===== config.mk =====
export PLATFORM = ihp-sg13g2
export DESIGN_NAME = iram_reader
export DESIGN_NICKNAME = d
export VERILOG_FILES = /design/src/rtl/iram_reader_pkg.sv /design/src/rtl/iram_reader_fsm.sv /design/src/rtl/iram_reader.sv
export SDC_FILE = /design/constraint.sdc
export NUM_CORES = 1
export LEC_CHECK = 0
export BUFFER_PORTS_ARGS = -buffer_cell sg13g2_buf_2
export CORE_ASPECT_RATIO = 1.2
export CORE_UTILIZATION = 60
export CTS_BUF_LIST = sg13g2_buf_8
export DETAILED_ROUTE_END_ITERATION = 16
export PLACE_DENSITY = 0.95
export SLEW_MARGIN = 20
export SYNTH_ARGS = -nofsm -noshare
export SYNTH_HDL_FRONTEND = slang
export SYNTH_SLANG_ARGS = --single-unit
export TNS_END_PERCENT = 10

===== constraint.sdc =====
create_clock -name clk -period 2.07 [get_ports clk]
set_input_delay 0.3105 -clock clk [delete_from_list [all_inputs] [get_ports clk]]
set_output_delay 0.3105 -clock clk [all_outputs]
set_load 0.005 [all_outputs]

===== src/rtl/iram_reader_pkg.sv =====
// -----------------------------------------------------------------------------
// iram_reader_pkg
//   Shared definitions for the input-RAM frame reader.
//   The text macros form the shared header: the system word width
//   (WordDataBus), the frame length, the index width and the FSM state
//   encoding. The package wraps them as typed parameters and a state enum
//   for the RTL files.
// -----------------------------------------------------------------------------
`ifndef IRAM_READER_DEFS
`define IRAM_READER_DEFS
`define WordDataBus   32
`define IRAM_WORDS    7
`define IRAM_IDX_W    3
`define IRAM_ST_IDLE  1'b0
`define IRAM_ST_SEND  1'b1
`endif

package iram_reader_pkg;

  localparam int WORD_W_DEF = `WordDataBus;
  localparam int WORDS_DEF  = `IRAM_WORDS;
  localparam int IDX_W      = `IRAM_IDX_W;

  typedef enum logic {
    IDLE = `IRAM_ST_IDLE,
    SEND = `IRAM_ST_SEND
  } state_t;

endpackage


===== src/rtl/iram_reader_fsm.sv =====
// -----------------------------------------------------------------------------
// iram_reader_fsm
//   Control half of the frame reader: state, word index and control pulses.
//   Ports:
//     clk, reset_          clock, asynchronous active-low reset
//     in_rdy               a frame is offered on the data inputs
//     soft_clr             synchronous clear, highest priority
//     out_ready            downstream accepts the current word
//     capture              tells the top level to load the holding register
//     in_ack               pulse in the cycle a frame is captured
//     busy, out_valid      high while a frame is being sent
//     frame_done           pulse in the cycle the last word is accepted
//     overrun              sticky: a frame was offered while busy
//     idx                  index of the word currently offered
// -----------------------------------------------------------------------------
module iram_reader_fsm
  import iram_reader_pkg::*;
#(
  parameter int WORDS = WORDS_DEF
) (
  input  logic             clk,
  input  logic             reset_,
  input  logic             in_rdy,
  input  logic             soft_clr,
  input  logic             out_ready,
  output logic             capture,
  output logic             in_ack,
  output logic             busy,
  output logic             out_valid,
  output logic             frame_done,
  output logic             overrun,
  output logic [IDX_W-1:0] idx
);

  localparam logic [IDX_W-1:0] LAST = IDX_W'(WORDS - 1);

  state_t           r_state;
  logic [IDX_W-1:0] r_idx;
  logic             r_overrun;

  // The acknowledge pulses are decoded from the current state so that they
  // line up with the cycle in which the handshake happens. reset_ is folded
  // into capture so in_ack stays low while the block is held in reset.
  assign capture    = reset_ && (r_state == IDLE) && in_rdy && !soft_clr;
  assign in_ack     = capture;
  assign frame_done = (r_state == SEND) && out_ready && !soft_clr && (r_idx == LAST);
  assign busy       = (r_state == SEND);
  assign out_valid  = (r_state == SEND);
  assign overrun    = r_overrun;
  assign idx        = r_idx;

  // NOTE: state registers use non-blocking assignments so every register
  // samples the pre-edge values, independent of statement order.
  always_ff @(posedge clk or negedge reset_) begin
    if (!reset_) begin
      r_state   <= IDLE;
      r_idx     <= '0;
      r_overrun <= 1'b0;
    end else if (soft_clr) begin
      r_state   <= IDLE;
      r_idx     <= '0;
      r_overrun <= 1'b0;
    end else begin
      unique case (r_state)
        IDLE: begin
          if (in_rdy) begin
            r_state <= SEND;
            r_idx   <= '0;
          end
        end
        SEND: begin
          // A new frame cannot be taken mid-send; remember that one was lost.
          if (in_rdy) r_overrun <= 1'b1;
          if (out_ready) begin
            if (r_idx == LAST) begin
              r_state <= IDLE;
              r_idx   <= '0;
            end else begin
              r_idx <= r_idx + IDX_W'(1);
            end
          end
        end
        default: begin
          r_state <= IDLE;
          r_idx   <= '0;
        end
      endcase
    end
  end

endmodule


===== src/rtl/iram_reader.sv =====
// -----------------------------------------------------------------------------
// iram_reader
//   Captures a parallel frame of WORDS words from the input RAM and streams it
//   out one word per accepted handshake.
//   Ports:
//     clk, reset_            clock, asynchronous active-low reset
//     data_in_0..data_in_6   frame words
//     in_rdy / in_ack        frame offered / frame captured (pulse)
//     soft_clr               synchronous clear from the input RAM
//     busy                   a captured frame is still draining
//     out_data, out_idx      current word and its index
//     out_valid / out_ready  output handshake
//     frame_done             last word accepted (pulse)
//     overrun                sticky: frame offered while busy
// -----------------------------------------------------------------------------
module iram_reader
  import iram_reader_pkg::*;
#(
  parameter int WORDS  = WORDS_DEF,
  parameter int WORD_W = WORD_W_DEF
) (
  input  logic              clk,
  input  logic              reset_,
  input  logic [WORD_W-1:0] data_in_0,
  input  logic [WORD_W-1:0] data_in_1,
  input  logic [WORD_W-1:0] data_in_2,
  input  logic [WORD_W-1:0] data_in_3,
  input  logic [WORD_W-1:0] data_in_4,
  input  logic [WORD_W-1:0] data_in_5,
  input  logic [WORD_W-1:0] data_in_6,
  input  logic              in_rdy,
  input  logic              soft_clr,
  output logic              in_ack,
  output logic              busy,
  output logic [WORD_W-1:0] out_data,
  output logic [IDX_W-1:0]  out_idx,
  output logic              out_valid,
  input  logic              out_ready,
  output logic              frame_done,
  output logic              overrun
);

  logic [WORD_W-1:0] w_in [7];
  logic [WORD_W-1:0] r_hold [WORDS];
  logic              w_capture;
  logic [IDX_W-1:0]  w_idx;

  assign w_in[0] = data_in_0;
  assign w_in[1] = data_in_1;
  assign w_in[2] = data_in_2;
  assign w_in[3] = data_in_3;
  assign w_in[4] = data_in_4;
  assign w_in[5] = data_in_5;
  assign w_in[6] = data_in_6;

  iram_reader_fsm #(
    .WORDS (WORDS)
  ) u_fsm (
    .clk        (clk),
    .reset_     (reset_),
    .in_rdy     (in_rdy),
    .soft_clr   (soft_clr),
    .out_ready  (out_ready),
    .capture    (w_capture),
    .in_ack     (in_ack),
    .busy       (busy),
    .out_valid  (out_valid),
    .frame_done (frame_done),
    .overrun    (overrun),
    .idx        (w_idx)
  );

  // NOTE: the holding register is a small register file, not a RAM, so it
  // takes the asynchronous reset; out_data must read zero while in reset.
  always_ff @(posedge clk or negedge reset_) begin
    if (!reset_) begin
      for (int i = 0; i < WORDS; i++) r_hold[i] <= '0;
    end else if (w_capture) begin
      for (int i = 0; i < WORDS; i++) r_hold[i] <= w_in[i];
    end
  end

  // NOTE: out_data gets a default before the select loop so the mux can
  // never infer a latch for an index that matches no entry.
  always_comb begin
    out_data = '0;
    for (int i = 0; i < WORDS; i++) begin
      if (w_idx == IDX_W'(i)) out_data = r_hold[i];
    end
  end

  assign out_idx = w_idx;

endmodule


# [Word-level counts from Yosys, hierarchy flattened]
# Index checks and enable logic that the tools add are counted.
[classes] n_eq_ne=8 addsub=1 bitwise_logic=1 n_mux=20 n_reduce_logical=12
[op_table] op="2-to-1 mux 32 bit" count=7
[op_table] op="2-to-1 mux 3 bit" count=4
[op_table] op="== test 3 bit (second input constant)" count=3
[op_table] op="2-to-1 mux 1 bit" count=7
[op_table] op="== test 3 x 2 -> 1 bit (second input constant)" count=2
[op_table] op="logical AND 1 bit" count=6
[op_table] op="!= test 3 bit (second input constant)" count=2
[op_table] op="case mux 3 bit (2 select lines)" count=1
[op_table] op="AND reduction 2 bit" count=2
[op_table] op="nonzero test 2 bit" count=2
[op_table] op="adder 3 x 1 -> 3 bit (second input constant)" count=1
[op_table] op="== test 3 x 1 -> 1 bit (second input constant)" count=1
[op_table] op="logical NOT 3 bit" count=1
[op_table] op="case mux 1 bit (2 select lines)" count=1
[op_table] op="logical NOT 1 bit" count=1
[op_table] op="NOT 1 bit" count=1
[totals] elab_cells=52 register_bits=229

# [Depth between registers and ports, before layout]
# Gate-level depths: netlist of the first run.
[depth] word_depth=8 ltp_mapped=7

# [By module]
# From an unflattened synthesis of the first run, not the netlist that was laid out.
[unflattened] cells_unflattened=733 area_unflattened_um2=19227.3
[by_module_without_submodules] mod="iram_reader" area_per_inst_um2=18704.8 seq_area_each_um2=10973.5 instances=1 cells_each=698
[by_module_without_submodules] mod="iram_reader_fsm" area_per_inst_um2=522.5 seq_area_each_um2=244.9 instances=1 cells_each=35

# [Worst setup path after synthesis of the first run]
# Ideal clock, no wire load.
[synth_timing] path_kind="reg-to-output" start="register u_fsm.r_idx[2] (netlist: u_fsm.idx[2])" end="output out_data[13]" path_buffers=2 slack_ps=983 path_stages_with_launch=6 arrival_time_ps=776 required_ps=1760 path_cell_list="dfrbpq_1 buf_8 buf_4 mux2_1 a221oi_1 o21ai_1"
[synth_between] elab_chain_len=8
[synth_lines] item="start: declaration" line="iram_reader_fsm.sv:38" rtl="logic [IDX_W-1:0] r_idx;"
[synth_lines] item="start signal: assignment" line="iram_reader_fsm.sv:79" rtl="r_idx <= r_idx + IDX_W'(1);"
[synth_lines] item="logical NOT 3 bit" line="iram_reader.sv:88" rtl="if (w_idx == IDX_W'(i)) out_data = r_hold[i];"
[synth_lines] item="2-to-1 mux 32 bit (6 in a row)" line="iram_reader.sv:88"
[synth_lines] item="2-to-1 mux 32 bit *" line="iram_reader.sv:88"
[synth_lines] item="end: declaration" line="iram_reader.sv:35" rtl="output logic [WORD_W-1:0] out_data,"
# Mark *: on every way between the ends. The rest lies on a longest branch, timed or not.

# [Worst setup path in the final report of the first run]
[layout_timing] start="register u_fsm.r_idx[2] (netlist: u_fsm.idx[2])" end="output out_data[12]"
# The elaborated chain is that of the path after synthesis.

==> results of run 1 <==
cells in the mapped netlist:
cell	instances
a21o_1	2
a21oi_1	14
a221oi_1	11
a22oi_1	48
and2_1	3
buf_1	6
buf_16	19
buf_2	8
buf_4	7
buf_8	21
dfrbpq_1	229
inv_1	2
inv_2	2
mux2_1	267
mux2_2	1
mux4_1	11
nand2_1	18
nand2_2	1
nand2b_2	1
nand3b_1	15
nand4_1	1
nor2_1	18
nor2_2	2
nor2b_1	4
nor2b_2	2
nor3_1	1
nor3_2	1
nor4_1	2
o21ai_1	31
or2_1	9
area by class of cell:
class / instances / share of cell area, %
clock buffers: 42 / 4.36
repair buffers: 390 / 14.8
inverters: 4 / 0.112
multi-input cells: 463 / 31.3
flip-flops and latches: 229 / 49.3
where the power goes:
| part | internal [µW] | total, µW | switching (µW) |
|---|---|---|---|
| clock network | 1490 | 2580 | 1090 |
| logic | 907 | 1450 | 539 |
| registers | 7190 | 7560 | 377 |
kinds of logic (layout without fill, tap and decap cells):
family | Yosys count | after routing | share of synthesized area [%]
multiplexers | 279 | 279 | 26.5
flip-flops | 229 | 229 | 56.3
AO/OA/AOI/OAI | 106 | 106 | 5.59
AND/OR/NAND/NOR | 78 | 78 | 3.65
buffers and inverters | 65 | 436 | 8.02
flip-flops by register name (all words and copies together), names as in the netlist:
name	cells
r_hold	224
u_fsm.busy	1
u_fsm.idx	3
u_fsm.overrun	1
path summary, 6_finish.rpt:
check	start	to	depth (start not counted)
setup / recovery	u_fsm.idx[2]	out_data[12]	8
min in group asynchronous	reset_	r_hold[56]	1
hold / removal	soft_clr	u_fsm.overrun	2
setup reg to reg	u_fsm.busy	r_hold[163]	5
hold reg to reg	r_hold[205]	r_hold[205]	1
max in group asynchronous	reset_	r_hold[74]	5
what timing repair did:
| action | in CTS | in global routing |
|---|---|---|
| resized for setup | 0 | 2 |
| setup endpoints to repair | 0 | 2 |
| setup buffers | 0 | 0 |
| endpoints found under the hold margin | 0 | 0 |
placed cells by master, fill, tap and decap left out, types with 14 or more instances in the layout:
cell,synthesis,final
a21oi_1,14,14
nand3b_1,15,15
a22oi_1,48,48
dfrbpq_1,229,229
buf_2,8,279
buf_8,21,44
buf_1,6,108
mux2_1,267,267
nor2_1,18,18
o21ai_1,31,31
nand2_1,18,18
through the flow:
stage | hold slack, ns | utilization (%) | setup WS [ns] | area [µm²] | instances
after global routing | 0.196 | 69.7 | 0.00226 | 22700 | 1128
after floorplan | 0.269 | - | 0.983 | 19900 | 757
after detailed placement | 0.310 | 66.6 | 0.327 | 21700 | 1086
after CTS | 0.199 | 69.6 | 0.0206 | 22700 | 1128
after global placement | 0.307 | 66.6 | 0.370 | 21700 | 1086
final | 0.215 | 69.7 | 0.154 | 22700 | 1128
per-layer routing:
layer / GRT usage, % / share of wire, % / up-vias
Metal1: - / - / 3722
Metal2: 31.0 / 55 / 3616
Metal3: 17.1 / 41 / 210
Metal4: 0.436 / 3.8 / 0
Metal5: 0 / 0 / -
==> results.toml, run 1 <==
[drt]
drc = 0
drtIter0Drc = 543
antenna_left = 0
route.final.wire_length_um = 42500
wl_metal2_um = 23300
num_vias = 7548
metal4_length_um = 1620
via_per_inst = 6.69
wl_metal3_um = 17600
drtPass1Iterations = 4
wl_per_cell_um = 37.7

[yosys]
ys_top_cells_by_area = "dfrbpq_1 56%, mux2_1 24%, buf_16 4.3%"
synth_top_cell_by_area = "dfrbpq_1"
synth_nets = 986
ys_warn_count = 1
synth.top_cell.area_share_pct = 56.3
ys_seq_area_share_pct = 56.3
synthCells = 757
netlist_area_mm2 = 0.0199
synth-seq-cells = 229
ys_types = 30
synth_area_per_cell_um2 = 26.3

[pwr]
p_leak_uw = 0.811
peakVddDrop_v = 0.00544
powerDensity_mw_per_mm2 = 510
total_power_uw = 11600

[global_routing]
grt_usage_pct = 11.8
antenna_found_initial = 0
grt_start_max_net_pins = 9
overflow = 0
grt_pass1_wl_um = 62600
grt_pass1_vias = 8090

[critical_path]
crit_slowest_cell = "dfrbpq_1"
crit_fanout = 8
cp-start-kind = "flip-flop"
critical_path_arrival_ns = 1.61
end_kind = "output port"
critPathMaxStageDelay_ns = 0.27
path_class = "flip-flop to output port"
cp_top_family = "buffers and inverters"
rrSetupSlack_ns = 0.77
cp.required_ns = 1.76
critPathMostFrequentCell = "buf_2"
crit_path_cell_trace = "buf_2 -> buf_2 -> buf_2 -> mux2_1 -> a22oi_1 -> nor2_1 -> or2_1 -> buf_2"
cp_num_buf_inv = 4

[layout]
multi_input_area_mm2 = 0.00713
num-nets-final = 1355
area_growth_pct = 14.0
fillerInstances = 1332
antennaDiodeCount = 0
register_area_mm2 = 0.0112
drive_gt1_share_pct = 29.7

[timing]
finalCritPeriodShare_pct = 92.6
hold_viol_final = 0
slew_headroom_pct = 85.5
finalSetupTns_ns = 0
min_period_ns = 1.92
fmax_ghz = 0.522
drv_fanout = 0
drv_slew = 0
worstMarginPinSlew_ns = 0.364
fin_worst_skew_ns = 0.00433
rsz0062_at_grt = "no"
final-setup-viol-count = 0

[cts]
cts_max_path_buffers = 3
htreeDepth = 3
cts_tree = "done"
hold_buffers = 0
clk_pin_slew_ns = 0.03
cts_root_buffer = "buf_8"
clk_latency_ns = 0.27
cts_sinks = 229
numCtsBuffers = 38

[floorplanning]
ioPinCount = 269
taps = 0
die_h_um = 235
start_util_pct = 61.1
design.die.area_mm2 = 0.0473
rows = 52
die_w_um = 201
coreArea_mm2 = 0.0326

[placed_design]
gp_congestion = 0.559
io_buffer_count = 268
dpl.hpwl_um = 34300

[run]
drv_cap = 0

[hold_path]
min_path_type = "input pin to flip-flop"

[outcome]
status = "complete, no violations"
No activity file was read; power rests on OpenSTA's default activity.
==> run 2, diff against run 1 <==
- CORE_ASPECT_RATIO: 1.2 -> default
- REMOVE_ABC_BUFFERS: default -> 1
==> run 2 against run 1 <==
  * Combinational power about the same
  * Non-clock buffer count increased by 2
  * Global-route usage decreased by 0.43 points
  * Count of clock-buffer cells in the layout unchanged
  * Flip-flop and latch count unchanged
  * Register-to-register slack got worse by 0.05 ns
  * Setup slack got worse by 0.038 ns
  * Critical path type unchanged
  * First-iteration DRC count decreased by 17%
  * Maximum frequency decreased by 2.0%
==> results.toml, run 2 (synthesized netlist as in run 1, its figures left out) <==
[cts]
cts_setup_buffers = 0
cts_max_path_buffers = 3
clk_latency_ns = 0.27
htreeDepth = 3
cts_sinks = 229
numCtsBuffers = 38
cts_root_buffer = "buf_8"
cts_tree = "done"
clk_pin_slew_ns = 0.03

[critical_path]
end_kind = "output port"
critical_path_arrival_ns = 1.64
cp-start-kind = "flip-flop"
cp.required_ns = 1.76
crit_fanout = 8
path_class = "flip-flop to output port"

[timing]
fmax_ghz = 0.512
drv_slew = 0
slew_headroom_pct = 81.0
min_period_ns = 1.95
final-setup-viol-count = 0
drv_fanout = 0
holdWs_ns = 0.227
finalSetupTns_ns = 0
rsz0062_at_grt = "no"
hold_viol_final = 0
fin_worst_skew_ns = 0.00414
worstMarginPinSlew_ns = 0.477
finalCritPeriodShare_pct = 94.4

[pwr]
peakVddDrop_v = 0.00521
p_leak_uw = 0.782
powerDensity_mw_per_mm2 = 506

[layout]
stdcell_count = 1130
largest_reg_flops = 224
final_common_cell = "buf_2"
num-nets-final = 1357
utilization_pct = 70.8
final_cell_mix = "290 x buf_2, 267 x mux2_1, 229 x dfrbpq_1"
drive_gt1_share_pct = 31.2
antennaDiodeCount = 0
top_register = "r_hold"
area_growth_pct = 14.8
fillerInstances = 1309
multi_input_area_mm2 = 0.00713
register_area_mm2 = 0.0112

[drt]
wl_per_cell_um = 36.6
drtIter0Drc = 453
via_per_inst = 6.55
drtPass1Iterations = 5
num_vias = 7399
metal4_length_um = 648
wl_metal3_um = 19300
drc = 0
antenna_left = 0
wl_metal2_um = 21400
route.final.wire_length_um = 41400

[floorplanning]
die_w_um = 217
design.die.area_mm2 = 0.0472
die_h_um = 217
rows = 47
coreArea_mm2 = 0.0323
ioPinCount = 269
start_util_pct = 61.7
taps = 0

[global_routing]
overflow = 0
grt_usage_pct = 11.4
grt_start_max_net_pins = 9
antenna_found_initial = 0
grt_pass1_vias = 8058
grt_pass1_wl_um = 61600

[placed_design]
dp.cells = 1088
io_buffer_count = 268
gp_congestion = 0.581
dpl.hpwl_um = 33200

[hold_path]
min_path_type = "input pin to flip-flop"

[outcome]
status = "complete, no violations"

[run]
drv_cap = 0
## run 2: cell count changes in the layout (fill, tap and decap cells not counted)
cell,change
and2_2,-1
and2_1,+1
buf_1,-17
buf_2,+11
buf_8,+7
buf_4,+1
## run 2: final cells by class
type,instances,area share (%)
flip-flops and latches,229,49.0
inverters,4,0.111
multi-input cells,463,31.1
repair buffers,392,15.4
clock buffers,42,4.33
## run 2: path summary, 6_finish.rpt
| kind | to | cells past startpoint | startpoint | slack (ns) |
|---|---|---|---|---|
| setup / recovery | out_data[12] | 7 | u_fsm.idx[1] | 0.12 |
| hold / removal | u_fsm.busy | 2 | soft_clr | 0.23 |
| setup reg to reg | r_hold[55] | 5 | u_fsm.busy | 0.72 |
| hold reg to reg | r_hold[80] | 1 | r_hold[80] | 0.32 |
| max in group asynchronous | r_hold[178] | 6 | reset_ | 0.70 |
| min in group asynchronous | r_hold[32] | 2 | reset_ | 0.37 |
## run 2: metal layers
metal | vias to the layer above | part of all wire [%] | global-route usage, %
Metal2 | 3538 | 52 | 27.6
Metal1 | 3730 | - | -
Metal5 | - | 0 | 0
Metal4 | 0 | 1.6 | 0.0372
Metal3 | 131 | 47 | 18.8
## run 2: timing repair
item / CTS / global route
resized for setup: 1 / 3
setup endpoints to repair: 1 / 2
hold buffers: 0 / 0
## run 2: metrics by stage
step	cell area (µm²)	setup WS, ns	total power (µW)
4_1_cts	22900	0.0699	11600
6_report	22900	0.116	11600
5_1_grt	22900	0.00787	11900
2_1_floorplan	18400	-4.23	8510
3_5_place_dp	21900	0.337	9030
3_3_place_gp	21900	0.369	8950
## run 2: critical path, stage by stage (launching register included)
cell and delay, ns:
dfrbpq_1 0.31, buf_2 0.18, buf_2 0.18, and2_1 0.23
a22oi_1 0.13, a22oi_1 0.15, or2_1 0.12, buf_2 0.07
## run 2: power breakdown
group          switching [µW]  internal [µW]
combinational             542            918
sequential                364           7190
clock                    1070           1490
total                    1980           9600
==> run 3, diff against run 2 <==
- ABC_AREA: default -> 1
- CORE_ASPECT_RATIO: default -> 0.9
- CORE_UTILIZATION: 60 -> 61
- RECOVER_POWER: default -> 50
==> run 3 against run 2 <==
  * Cell area grew 7.2%
  * Non-clock buffer count increased by 57
  * Critical path depth is 2 higher
  * Worst hold slack got worse by 0.033 ns
  * Largest power group unchanged
  * Clock skew up 0.0013 ns
  * Sequential share of layout area is 3.3 points lower
  * Sequential power barely moved
  * Global-route usage up 0.84 points
  * Largest cell class unchanged
  * Wire length grew 16%
==> results.toml, run 3 <==
[outcome]
status = "complete, no violations"

[pwr]
swShare_pct = 19.8
clkPwrFrac_pct = 22.5
power.internal_uw = 9310
peakVddDrop_v = 0.0171
p_leak_uw = 0.852
combPwrFrac_pct = 12.5
pwr-share-seq_pct = 65.0
p_sw_uw = 2300
powerDensity_mw_per_mm2 = 473

[yosys]
synth_comb_area_leader = "simple AND/OR/NAND/NOR gates"
synth-compound-area-share_pct = 9.49
synth_top_cell_by_area = "dfrbpq_1"
synth_area_per_cell_um2 = 15.3
synth.top_cell.area_share_pct = 50.7
synth.most_common_cell = "nand2_1"
ys_top_cells_by_area = "dfrbpq_1 51%, nand2_1 14%, o21ai_1 9.3%"
synth-simple-area-share_pct = 23.4
synth_xor_area_share_pct = 0
ys_top_cells_by_count = "419 x nand2_1, 229 x dfrbpq_1, 229 x inv_1"
synth-seq-cells = 229
ys_seq_area_share_pct = 50.7
ys_types = 21
synthCells = 1449
ys_warn_count = 1
netlist_area_mm2 = 0.0221
yosys_most_used_dff = "dfrbpq_1"
muxShareOfSynthArea_pct = 0

[cts]
numCtsBuffers = 38
htreeDepth = 3
cts_resized = 0
hold_buffers = 0
clk_pin_slew_ns = 0.03
clk_latency_ns = 0.27
cts_tree = "done"
cts_root_buffer = "buf_8"
cts_sinks = 229
cts_max_path_buffers = 3
cts_setup_buffers = 0

[floorplanning]
taps = 0
die_h_um = 216
coreArea_mm2 = 0.0356
start_util_pct = 62.2
design.die.area_mm2 = 0.0508
die_w_um = 236
ioPinCount = 269
rows = 47

[timing]
worstMarginPinSlew_ns = 0.398
fmax_ghz = 0.527
drv_slew = 0
drv_fanout = 0
slew_headroom_pct = 84.1
holdWs_ns = 0.194
min_period_ns = 1.90
final-setup-viol-count = 0
hold_viol_final = 0
rsz0062_at_grt = "no"
fin_worst_skew_ns = 0.00548
finalCritPeriodShare_pct = 91.7

[global_routing]
grt_pass1_vias = 10700
grt_pass1_wl_um = 73100
antenna_found_initial = 0
overflow = 0
grt_usage_pct = 12.2
grt_start_max_net_pins = 9

[critical_path]
cp_top_family = "simple AND/OR/NAND/NOR gates"
crit_slowest_cell = "nor2b_1"
cp-start-kind = "flip-flop"
cp_num_buf_inv = 3
cp.depth = 9
critPathMostFrequentCell = "nand2_1"
cp.required_ns = 1.76
path_class = "flip-flop to output port"
critical_path_arrival_ns = 1.59
crit_path_cell_trace = "nand2_1 -> nor2b_1 -> buf_2 -> buf_8 -> nand2_1 -> nand2_1 -> nor2_1 -> nand2_1 -> buf_2"
critPathMaxStageDelay_ns = 0.32
end_kind = "output port"
crit_fanout = 8
r2r_cells = 8

[run]
drv_cap = 0

[placed_design]
gp_congestion = 0.566
dpl.hpwl_um = 38100
dpl_cell_area_mm2 = 0.0236
io_buffer_count = 268

[layout]
antennaDiodeCount = 0
final_common_cell = "nand2_1"
drive_gt1_share_pct = 17.3
largest_reg_flops = 224
area_growth_pct = 10.9
fin_area_mm2 = 0.0245
final_cell_mix = "420 x nand2_1, 270 x buf_2, 230 x inv_1"
num-nets-final = 2072
top_register = "r_hold"

[drt]
num_vias = 10800
wl_metal3_um = 21400
drc = 0
route.final.wire_length_um = 48200
metal4_length_um = 2630
drtPass1Iterations = 5
drtIter0Drc = 808
wl_metal2_um = 24100
via_per_inst = 5.85
wl_per_cell_um = 26.1
antenna_left = 0

[hold_path]
hold_depth = 2
min_path_type = "input pin to flip-flop"
## run 3: worst register-to-register path: cells and delay by family (launching register included)
| kind | cells | stage delay [ns] |
|---|---|---|
| DFF | 1 | 0.23 |
| buffers and inverters | 4 | 0.66 |
| AOI/OAI and AO/OA | 1 | 0.12 |
| and+or+nand+nor | 3 | 0.61 |
## run 3: power by group through the flow
stage,clock network [µW],registers (µW),logic [µW]
6_report,2610,7550,1450
5_1_grt,2780,7600,1630
4_1_cts,2610,7540,1450
3_5_place_dp,0,7580,1420
3_3_place_gp,0,7550,1350
2_1_floorplan,0,7480,812
## run 3: logic make-up after synthesis
kind of cell | count (synthesis)
AO/OA/AOI/OAI | 231
buffers and inverters | 327
flip-flops | 229
AND/OR/NAND/NOR | 662
## run 3: routing by layer
metal	up-vias	part of all wire, %	track usage, %
Metal1	5481	-	-
Metal2	4848	50	30.2
Metal3	452	44	19.5
Metal4	7	5.5	0.347
Metal5	-	0.095	0
## run 3: area by class of cell
class,count,area (µm²)
timing repair buffer,449,3780
inverter,232,1270
multi-input combinational,893,7270
fill,1671,11000
clock buffer,42,991
sequential,229,11200
## run 3: worst paths after layout
kind	startpoint	endpoint	slack, ns
max in group asynchronous	reset_	r_hold[202]	0.77
worst min register to register	r_hold[97]	r_hold[97]	0.29
min in group asynchronous	reset_	r_hold[63]	0.50
worst min-delay path	soft_clr	u_fsm.overrun	0.19
worst max-delay path	u_fsm.idx[1]	out_data[16]	0.17
worst max register to register	u_fsm.busy	r_hold[171]	0.32
## run 3: per-stage QoR
step / worst slack (ns) / utilization (%) / setup TNS (ns) / total power [µW] / cells
floorplan: -1.95 / - / -448.18 / 8300 / 1354
global placement: 0.441 / 66.3 / 0 / 8900 / 1803
detailed placement: 0.401 / 66.3 / 0 / 9010 / 1803
CTS: 0.127 / 69.0 / 0 / 11600 / 1845
global route: 0.0132 / 69.0 / 0 / 12000 / 1845
finish: 0.172 / 69.0 / 0 / 11600 / 1845
